--- src/rtl/flexka_recursion_sequencer.sv ---
// rtl/flexka_recursion_sequencer.sv - Karatsuba split-tree walker with internal frame stack
// Emits leaf commands over valid/ready plus push/pop strobes for external per-level size stacks.
module flexka_recursion_sequencer #(
   parameter int  SSIZE     = 32,
   parameter int  MAX_DEPTH = 16,
   parameter int  LEAF_SIZE = 4,
   localparam int DW        = $clog2(MAX_DEPTH + 1)
) (
   input  logic             clk,
   input  logic             rst,
   input  logic             start,
   input  logic [SSIZE-1:0] start_size_a,
   input  logic [SSIZE-1:0] start_size_b,
   output logic             busy,
   output logic             done,
   output logic             err_overflow,
   output logic             leaf_valid,
   input  logic             leaf_ready,
   output logic [SSIZE-1:0] leaf_size_a,
   output logic [SSIZE-1:0] leaf_size_b,
   output logic             push,
   output logic             pop,
   output logic [SSIZE-1:0] push_size_A2,
   output logic [SSIZE-1:0] push_size_B2,
   output logic [DW-1:0]    depth
);
   localparam int AW    = (MAX_DEPTH > 1) ? $clog2(MAX_DEPTH) : 1;
   localparam int SLOTS = 1 << AW;

   localparam logic [1:0] C_LOW  = 2'd0;
   localparam logic [1:0] C_HIGH = 2'd1;
   localparam logic [1:0] C_MID  = 2'd2;

   typedef enum logic [2:0] {S_IDLE, S_EVAL, S_LEAF, S_ASCEND, S_DONE} state_t;

   state_t           state_q, state_d;
   logic [SSIZE-1:0] cur_a_q, cur_a_d, cur_b_q, cur_b_d;
   logic [DW-1:0]    depth_q, depth_d;
   logic             err_q, err_d;

   logic [SSIZE-1:0] stk_a_q   [SLOTS];
   logic [SSIZE-1:0] stk_b_q   [SLOTS];
   logic [1:0]       stk_idx_q [SLOTS];

   logic             frm_we, idx_we;
   logic [1:0]       idx_wd;
   logic [AW-1:0]    top_ptr, push_ptr;

   function automatic logic [SSIZE-1:0] max2(input logic [SSIZE-1:0] x, input logic [SSIZE-1:0] y);
      return (x > y) ? x : y;
   endfunction

   // ceil(n/2) without forming n+1, so an all-ones size cannot wrap
   function automatic logic [SSIZE-1:0] half_up(input logic [SSIZE-1:0] n);
      return (n >> 1) + {{(SSIZE-1){1'b0}}, n[0]};
   endfunction

   function automatic logic [SSIZE-1:0] upper(input logic [SSIZE-1:0] x, input logic [SSIZE-1:0] h);
      return (x > h) ? x - h : '0;
   endfunction

   function automatic logic [SSIZE-1:0] lower(input logic [SSIZE-1:0] x, input logic [SSIZE-1:0] h);
      return (x < h) ? x : h;
   endfunction

   logic [SSIZE-1:0] cur_h, cur_a2, cur_b2, cur_la, cur_lb;
   logic             cur_is_leaf;
   logic [SSIZE-1:0] top_a, top_b, top_h, top_a2, top_b2, top_ma, top_mb;
   logic [1:0]       top_idx;

   assign top_ptr  = AW'(depth_q - DW'(1));
   assign push_ptr = AW'(depth_q);

   assign cur_h       = half_up(max2(cur_a_q, cur_b_q));
   assign cur_a2      = upper(cur_a_q, cur_h);
   assign cur_b2      = upper(cur_b_q, cur_h);
   assign cur_la      = lower(cur_a_q, cur_h);
   assign cur_lb      = lower(cur_b_q, cur_h);
   assign cur_is_leaf = max2(cur_a_q, cur_b_q) <= SSIZE'(LEAF_SIZE);

   // Children of the top frame are recomputed from its stored (a,b) instead of being stacked
   assign top_a   = stk_a_q[top_ptr];
   assign top_b   = stk_b_q[top_ptr];
   assign top_idx = stk_idx_q[top_ptr];
   assign top_h   = half_up(max2(top_a, top_b));
   assign top_a2  = upper(top_a, top_h);
   assign top_b2  = upper(top_b, top_h);
   assign top_ma  = (top_a2 != '0) ? top_h + SSIZE'(1) : lower(top_a, top_h);
   assign top_mb  = (top_b2 != '0) ? top_h + SSIZE'(1) : lower(top_b, top_h);

   always_comb begin
      state_d    = state_q;
      cur_a_d    = cur_a_q;
      cur_b_d    = cur_b_q;
      depth_d    = depth_q;
      err_d      = err_q;
      frm_we     = 1'b0;
      idx_we     = 1'b0;
      idx_wd     = C_LOW;
      push       = 1'b0;
      pop        = 1'b0;
      done       = 1'b0;
      leaf_valid = 1'b0;
      case (state_q)
         S_IDLE: begin
            if (start) begin
               cur_a_d = start_size_a;
               cur_b_d = start_size_b;
               err_d   = 1'b0;
               depth_d = '0;
               state_d = (start_size_a == '0 || start_size_b == '0) ? S_DONE : S_EVAL;
            end
         end
         S_EVAL: begin
            if (cur_is_leaf) begin
               state_d = S_LEAF;
            end else if (depth_q == DW'(MAX_DEPTH)) begin
               err_d   = 1'b1;
               state_d = S_DONE;
            end else begin
               push    = 1'b1;
               frm_we  = 1'b1;
               depth_d = depth_q + DW'(1);
               cur_a_d = cur_la;
               cur_b_d = cur_lb;
            end
         end
         S_LEAF: begin
            leaf_valid = 1'b1;
            if (leaf_ready) state_d = S_ASCEND;
         end
         S_ASCEND: begin
            if (depth_q == '0) begin
               state_d = S_DONE;
            end else if (top_idx == C_LOW && top_a2 != '0 && top_b2 != '0) begin
               idx_we  = 1'b1;
               idx_wd  = C_HIGH;
               cur_a_d = top_a2;
               cur_b_d = top_b2;
               state_d = S_EVAL;
            end else if (top_idx != C_MID) begin
               idx_we  = 1'b1;
               idx_wd  = C_MID;
               cur_a_d = top_ma;
               cur_b_d = top_mb;
               state_d = S_EVAL;
            end else begin
               pop     = 1'b1;
               depth_d = depth_q - DW'(1);
            end
         end
         S_DONE: begin
            done    = 1'b1;
            state_d = S_IDLE;
         end
         default: state_d = S_IDLE;
      endcase
   end

   always_ff @(posedge clk or posedge rst) begin
      if (rst) begin
         state_q <= S_IDLE;
         cur_a_q <= '0;
         cur_b_q <= '0;
         depth_q <= '0;
         err_q   <= 1'b0;
      end else begin
         state_q <= state_d;
         cur_a_q <= cur_a_d;
         cur_b_q <= cur_b_d;
         depth_q <= depth_d;
         err_q   <= err_d;
      end
   end

   // Stack contents are don't-care after reset, so the array carries no reset
   always_ff @(posedge clk) begin
      if (frm_we) begin
         stk_a_q[push_ptr]   <= cur_a_q;
         stk_b_q[push_ptr]   <= cur_b_q;
         stk_idx_q[push_ptr] <= C_LOW;
      end else if (idx_we) begin
         stk_idx_q[top_ptr] <= idx_wd;
      end
   end

   assign busy         = (state_q == S_EVAL) || (state_q == S_LEAF) || (state_q == S_ASCEND);
   assign err_overflow = err_q;
   assign depth        = depth_q;
   assign leaf_size_a  = leaf_valid ? cur_a_q : '0;
   assign leaf_size_b  = leaf_valid ? cur_b_q : '0;
   assign push_size_A2 = push ? cur_a2 : '0;
   assign push_size_B2 = push ? cur_b2 : '0;

endmodule

--- config.mk ---
export PLATFORM = asap7
export DESIGN_NAME = flexka_recursion_sequencer
export DESIGN_NICKNAME = d
export VERILOG_FILES = /design/src/rtl/flexka_recursion_sequencer.sv
export SDC_FILE = /design/constraint.sdc
export NUM_CORES = 2
export LEC_CHECK = 0
export BUFFER_PORTS_ARGS = -buffer_cell BUFx4_ASAP7_75t_R
export CORE_ASPECT_RATIO = 0.75
export CORE_UTILIZATION = 34
export CORNER = TC
export CTS_CLUSTER_SIZE = 25
export DETAILED_ROUTE_END_ITERATION = 8
export PLACE_DENSITY = 0.58
export SLEW_MARGIN = 20
export SYNTH_ARGS = -nofsm -noshare
export SYNTH_HDL_FRONTEND = slang
export SYNTH_SLANG_ARGS = --single-unit
--- constraint.sdc ---
# times in ps, capacitances in fF
create_clock -name clk -period 1085 [get_ports clk]
set_clock_uncertainty 15 [all_clocks]
set_input_delay 54.25 -clock clk [delete_from_list [all_inputs] [get_ports clk]]
set_output_delay 54.25 -clock clk [all_outputs]
set_load 1 [all_outputs]
# Word-level counts from Yosys, hierarchy flattened

Memories as Yosys holds them, arrays and structs flattened.
Index checks and enable logic that the tools add are counted.
Widths: inputs -> output; s select.

Register bits: 73
Latch bits: 0
Bits in writable memories: 1056
Bits in read-only memories: 0
Input port bits: 68
Output and inout port bits: 139
Word-level logic and storage cells: 142
Memories: 3

Memory list:

| name      | words | bits a word | rd ports | clocked after memory_dff | write ports | line | RTL |
|---|---|---|---|---|---|---|---|
| stk_a_q   | 16    | 32          | 1        | 0                        | 1           | 41   | `logic [SSIZE-1:0] stk_a_q [SLOTS];` |
| stk_b_q   | 16    | 32          | 1        | 0                        | 1           | 42   | `logic [SSIZE-1:0] stk_b_q [SLOTS];` |
| stk_idx_q | 16    | 2           | 1        | 0                        | 1           | 43   | `logic [1:0] stk_idx_q [SLOTS];` |

Add/sub/neg operators: 9
Multiply operators: 0
Div/mod/pow operators: 0
Magnitude comparators: 11
Eq/ne operators: 19
Shift-type cells: 0
Mux-type cells: 75
Bitwise logic cells: 0
Reductions and logical operators: 20

Operators by type and width:

| kind                  | count |
|---|---|
| $mux 32               | 28 |
| $gt 32x32->1          | 6 |
| $pmux 32 s3           | 2 |
| $lt 32x32->1          | 4 |
| $sub 32x32->32        | 4 |
| $add 31x1->32         | 2 |
| $logic_not 32->1      | 2 |
| $reduce_bool 32->1    | 2 |
| $add 32x1->32 const B | 1 |
| $le 32x3->1 const B   | 1 |
| $mux 5                | 6 |
| $mux 3                | 8 |
| $mux 1                | 22 |
| $ne 2x2->1 const B    | 11 |
| $reduce_and 7->1      | 3 |
| $pmux 5 s3            | 1 |
| $pmux 3 s4            | 1 |
| $mux 2                | 5 |
| $reduce_and 4->1      | 2 |
| $eq 3x2->1 const B    | 2 |
| $ne 3x3->1 const B    | 2 |
| $add 5x1->5 const B   | 1 |
| $eq 5x5->1 const B    | 1 |
| $logic_not 5->1       | 1 |
| other kinds (13)      | 16 |

# Depth between registers and ports, before layout

An unclocked memory read counts as a cell.

Depth in word-level cells: 18
Gate-level depth with buffers: 36
Depth with buffers taken out: 28

# Least setup slack after synthesis

OpenSTA, ideal clock, no wires.

Path type: register to output
Start point: register cur_a_q[25]
End point: output push_size_B2[29]
Arrival: 1071.7 ps
Required time: 1015.8 ps
Setup slack: -55.9 ps
Cell stages (with the launch flop): 32
Path buffers: 4
Cells stage by stage: DFFASRHQNx1 -> BUFx2 -> INVx1 -> OA211x2 -> AND4x1 -> AND4x1 -> OA21x2 -> OR3x1 -> NAND2x1 -> BUFx2 -> BUFx2 -> BUFx2 -> AO21x1 -> AND2x2 -> FAx1 -> FAx1 -> AO32x1 -> OR5x1 -> AO32x1 -> OAI21x1 -> AND5x1 -> OR4x1 -> AO221x1 -> AND2x2 -> AO221x1 -> AND4x1 -> AO21x1 -> MAJx2 -> MAJx2 -> NOR2x1 -> OR4x1 -> NAND3x1

Cells in the longest elaborated chain, start to end: 6
Elaborated cells on any way between the ends: 10
Those cells by class: add/sub (2); order compare (3); mux (5)

RTL lines:

| what                                                | line    | RTL |
|---|---|---|
| start: declaration                                  | 37      | `logic [SSIZE-1:0] cur_a_q, cur_a_d, cur_b_q, cur_b_d;` |
| start signal: assignment                            | 169     | `cur_a_q <= cur_a_d;` |
| $gt 32x32->1                                        | 50      | `return (x > y) ? x : y;` |
| $mux 32 (*)                                         | 50      |  |
| $add 31x1->32 / $le 32x3->1 (equally long branches) | 55, 79  |  |
| $sub 32x32->32 (tied with other cells)              | 59      | `return (x > h) ? x - h : '0;` |
| $mux 32 / $mux 1 (equally long branches)            | 59, 104 |  |
| $mux 32 (*)                                         | 193     | `assign push_size_B2 = push ? cur_b2 : '0;` |
| end: declaration                                    | 24      | `output logic [SSIZE-1:0] push_size_B2,` |

Mark *: on every way between the ends. The rest lies on a longest branch, timed or not.

# Worst setup path in the final report

Start point: register cur_a_q[30]
End point: output push_size_B2[29]

The elaborated chain is that of the path after synthesis.

==> metrics.md <==
| Metric | Value |
|---|---|
| Via count of the first global-routing pass | `just under 80,000` |
| CP required | `1016 ps` |
| Total CTS buffers | `between 50 and 60` |
| CTS tree | `built` |
| Vias/cell | `about 9` |
| Synth area leaders | `DFFHQNx1 28%, NAND2x1 11%, OA21x2 10%` |
| Post-DP Area | `approximately 1200 µm²` |
| Worst reg-to-reg path cell count | `30` |
| Ports | `~210` |
| First-pass GRT wire length | `around 54 mm` |
| Die Ht | `slightly above 50 µm` |
| Post-synth cell types | `56` |
| Fmax | `around 800 MHz` |
| Utilization after layout | `0.399` |
| P&R area growth vs syn | `16.8%` |
| WL final | `just under 40 mm` |
| Reg2Reg Launch Point | `depth[0]` |
| Failing checks | `setup timing` |
| Setup TNS Final | `-16,321 ps` |
| Crit. End Element | `output pin` |
| DRT Pass-1 Iters | `5` |
| Die width | `approximately 67 µm` |
| Simple-Gate Fraction of Synth Area | `0.260` |
| Count leader, synth | `NAND2x1` |
| Mean Syn Cell Area | `roughly 0.12 µm²` |
| Fin. max-slew vios | `0` |
| Hold Path End | `cur_b_q[29]` |
| Final worst slack | `-152 ps` |
| Routability congestion estimate | `between 0.6 and 0.7` |
| N_diodes | `0` |
| CTS root buffer | `BUFx16f` |
| H-tree depth | `2` |
| Arr. time, crit path | `1168 ps` |
| Fillers | `~15,000` |
| Clock buffer depth | `3` |
| Wire length per cell | `3.73 µm` |
| Yosys warning total | `1` |
| Final HPWL DP | `29.3 mm` |
| Slew @ Worst Pin | `around 260 ps` |
| R2r setup slk | `-120 ps` |
| Worst Path Max Fanout | `5` |
| Tot GR Track Use | `0.131` |
| PortBufs | `around 200` |
| Top post-synthesis cells by count | `1,423 x NAND2x1, 1,106 x OA21x2, 1,056 x DFFHQNx1` |
| Largest family of logic cells by synthesized area | `compound AO/OA/AOI/OAI gates` |
| Largest net degree at the start of global routing | `69` |
| Final hold slack | `approximately 12 ps` |
| Endpoints failing setup | `about 160` |
| Clk sinks | `1,129` |
| Post-route minimum period | `~1200 ps` |
| Fin crit share | `1.14` |
| Congestion Overflow GR | `0` |
| Slew HR | `0.177` |
| Antenna-violating nets left | `0` |
| Slowest cell on the critical path | `DFFASRHQNx1` |
| Reg clk slew, reported paths | `approximately 22 ps` |
| Sequential area share after synthesis | `0.308` |
| Hold Path Class | `primary input to register` |
| Max Cap Viol | `0` |
| XOR/XNOR share of the synthesized area | `0.0546` |
| Crit path largest cell delay | `between 60 and 70 ps` |
| Hold Path Origin | `start_size_b[29]` |
| CP Class | `register to output pin` |
| Most used flip-flop cell after synthesis | `DFFHQNx1` |
| Yosys top cell area share | `0.283` |
| Die area | `roughly 3400 µm²` |
| Core Area | `approximately 3200 µm²` |
| Synth Cell Area | `between 1000 and 1500 µm²` |
| Iteration-0 DRC Markers | `around 2,100` |
| CP Launch Type | `register` |
| Final-report hold violation count | `0` |
| Initial core utilization | `0.341` |
| RSZ-0062 raised after global routing | `yes` |
| Adder-Cell Fraction of Synth Area | `0.0138` |
| Sequential cell area | `approximately 340 µm²` |
| Async SR Flop Fraction | `0.0647` |
| Gate Count Post-Synth | `between 8,000 and 9,000` |
| Site Rows | `181` |
| Final instance area | `1270 µm²` |
| Via count | `~95,000` |
| Status | `finished, violations left` |
| Final net count | `between 10,000 and 15,000` |
| Multi-input gate area in the final layout | `roughly 670 µm²` |
| Dominant cell type by area after synthesis | `DFFHQNx1` |
| Share of layout cells above drive strength 1 | `0.471` |
| Worst hold path depth | `5` |
| Post-synthesis compound-gate area fraction | `0.282` |
| FF+latch count, synth | `1,129` |
| Worst skew pair latency | `112 ps` |
| FF-to-FF End | `cur_b_q[19]` |
| DRC viols | `0` |
==> worst max-delay path by stage <==
stage	endpoint	slack, ps	startpoint
4_1_cts	push_size_B2[29]	-161	cur_a_q[30]
3_3_place_gp	cur_b_q[11]	-93	depth[1]
2_1_floorplan	cur_b_q[8]	0.07	depth[1]
6_report	push_size_B2[29]	-152	cur_a_q[30]
5_1_grt	push_size_B2[29]	-178	cur_a_q[30]
3_5_place_dp	cur_b_q[11]	-98	depth[0]
==> cell usage in the layout, fill, tap and decap left out, drive strengths merged, types with 172 or more instances in the layout <==
master / instances
AND3: 333
OR3: 447
BUF: 1891
AOI21: 172
AND2: 343
INV: 658
NOR2: 201
OA21: 1106
XNOR2: 327
NAND2: 1424
AO21: 446
DFFHQN: 1056
OA211: 591
==> registers in the layout, indices dropped and copies added (netlist names) <==
register,flops
state_q,3
stk_idx_q,32
cur_a_q,32
depth,5
cur_b_q,32
stk_a_q,512
err_overflow,1
stk_b_q,512
==> per-stage QoR <==
step / cells / setup slack, ps
floorplan: 9016 / 0.0709
global placement: 10300 / -93.2
detailed placement: 10300 / -97.5
CTS: 10600 / -161
global route: 10700 / -178
finish: 10700 / -152
==> repair_timing <==
action                                  4_1_cts  5_1_grt
endpoints found under the hold margin        93        0
cloned                                       20       14
endpoints found under the setup margin      158      158
pin swaps                                   227      185
gates resized for setup                     333      113
hold buffers                                 86        0
setup buffers                               100       74
==> layout make-up <==
class	instances	share of cell area
tie cells	75	0.00258
flip-flops and latches	1129	0.264
well taps	545	0.0125
multi-input cells	6373	0.528
clock buffers	87	0.0234
clock inverters	17	0.00243
repair buffers	1804	0.144
inverters	646	0.0225
==> worst max-delay path: cells and delay by family, from the launching register on <==
| family | cells | cell delay [ps] |
|---|---|---|
| simple gates | 9 | 312 |
| compound gates | 12 | 389 |
| flops | 1 | 60 |
| buf+inv | 4 | 95 |
| fa+ha+maj | 4 | 140 |
| xor+xnor | 1 | 44 |
==> logic make-up (layout without fill, tap and decap cells) <==
kind of cell / count (synthesis) / after routing
adder cells (fa/ha/maj): 111 / 111
XOR/XNOR: 370 / 370
flip-flops: 1129 / 1129
AO/OA/AOI/OAI: 2740 / 2740
other: 2 / 75
AND/OR/NAND/NOR: 3149 / 3152
buffers and inverters: 1442 / 2554
==> layer usage <==
metal	wire length (µm)	GRT usage
M2	14900	0.321
M3	16800	0.236
M4	6820	0.0652
M5	1080	0.0212
M6	48	0.000777
M7	33	0.000865
Power is left out: the tool's default activity adds up to more than one toggle a clock period on the data nets, which glitch-free logic cannot reach.
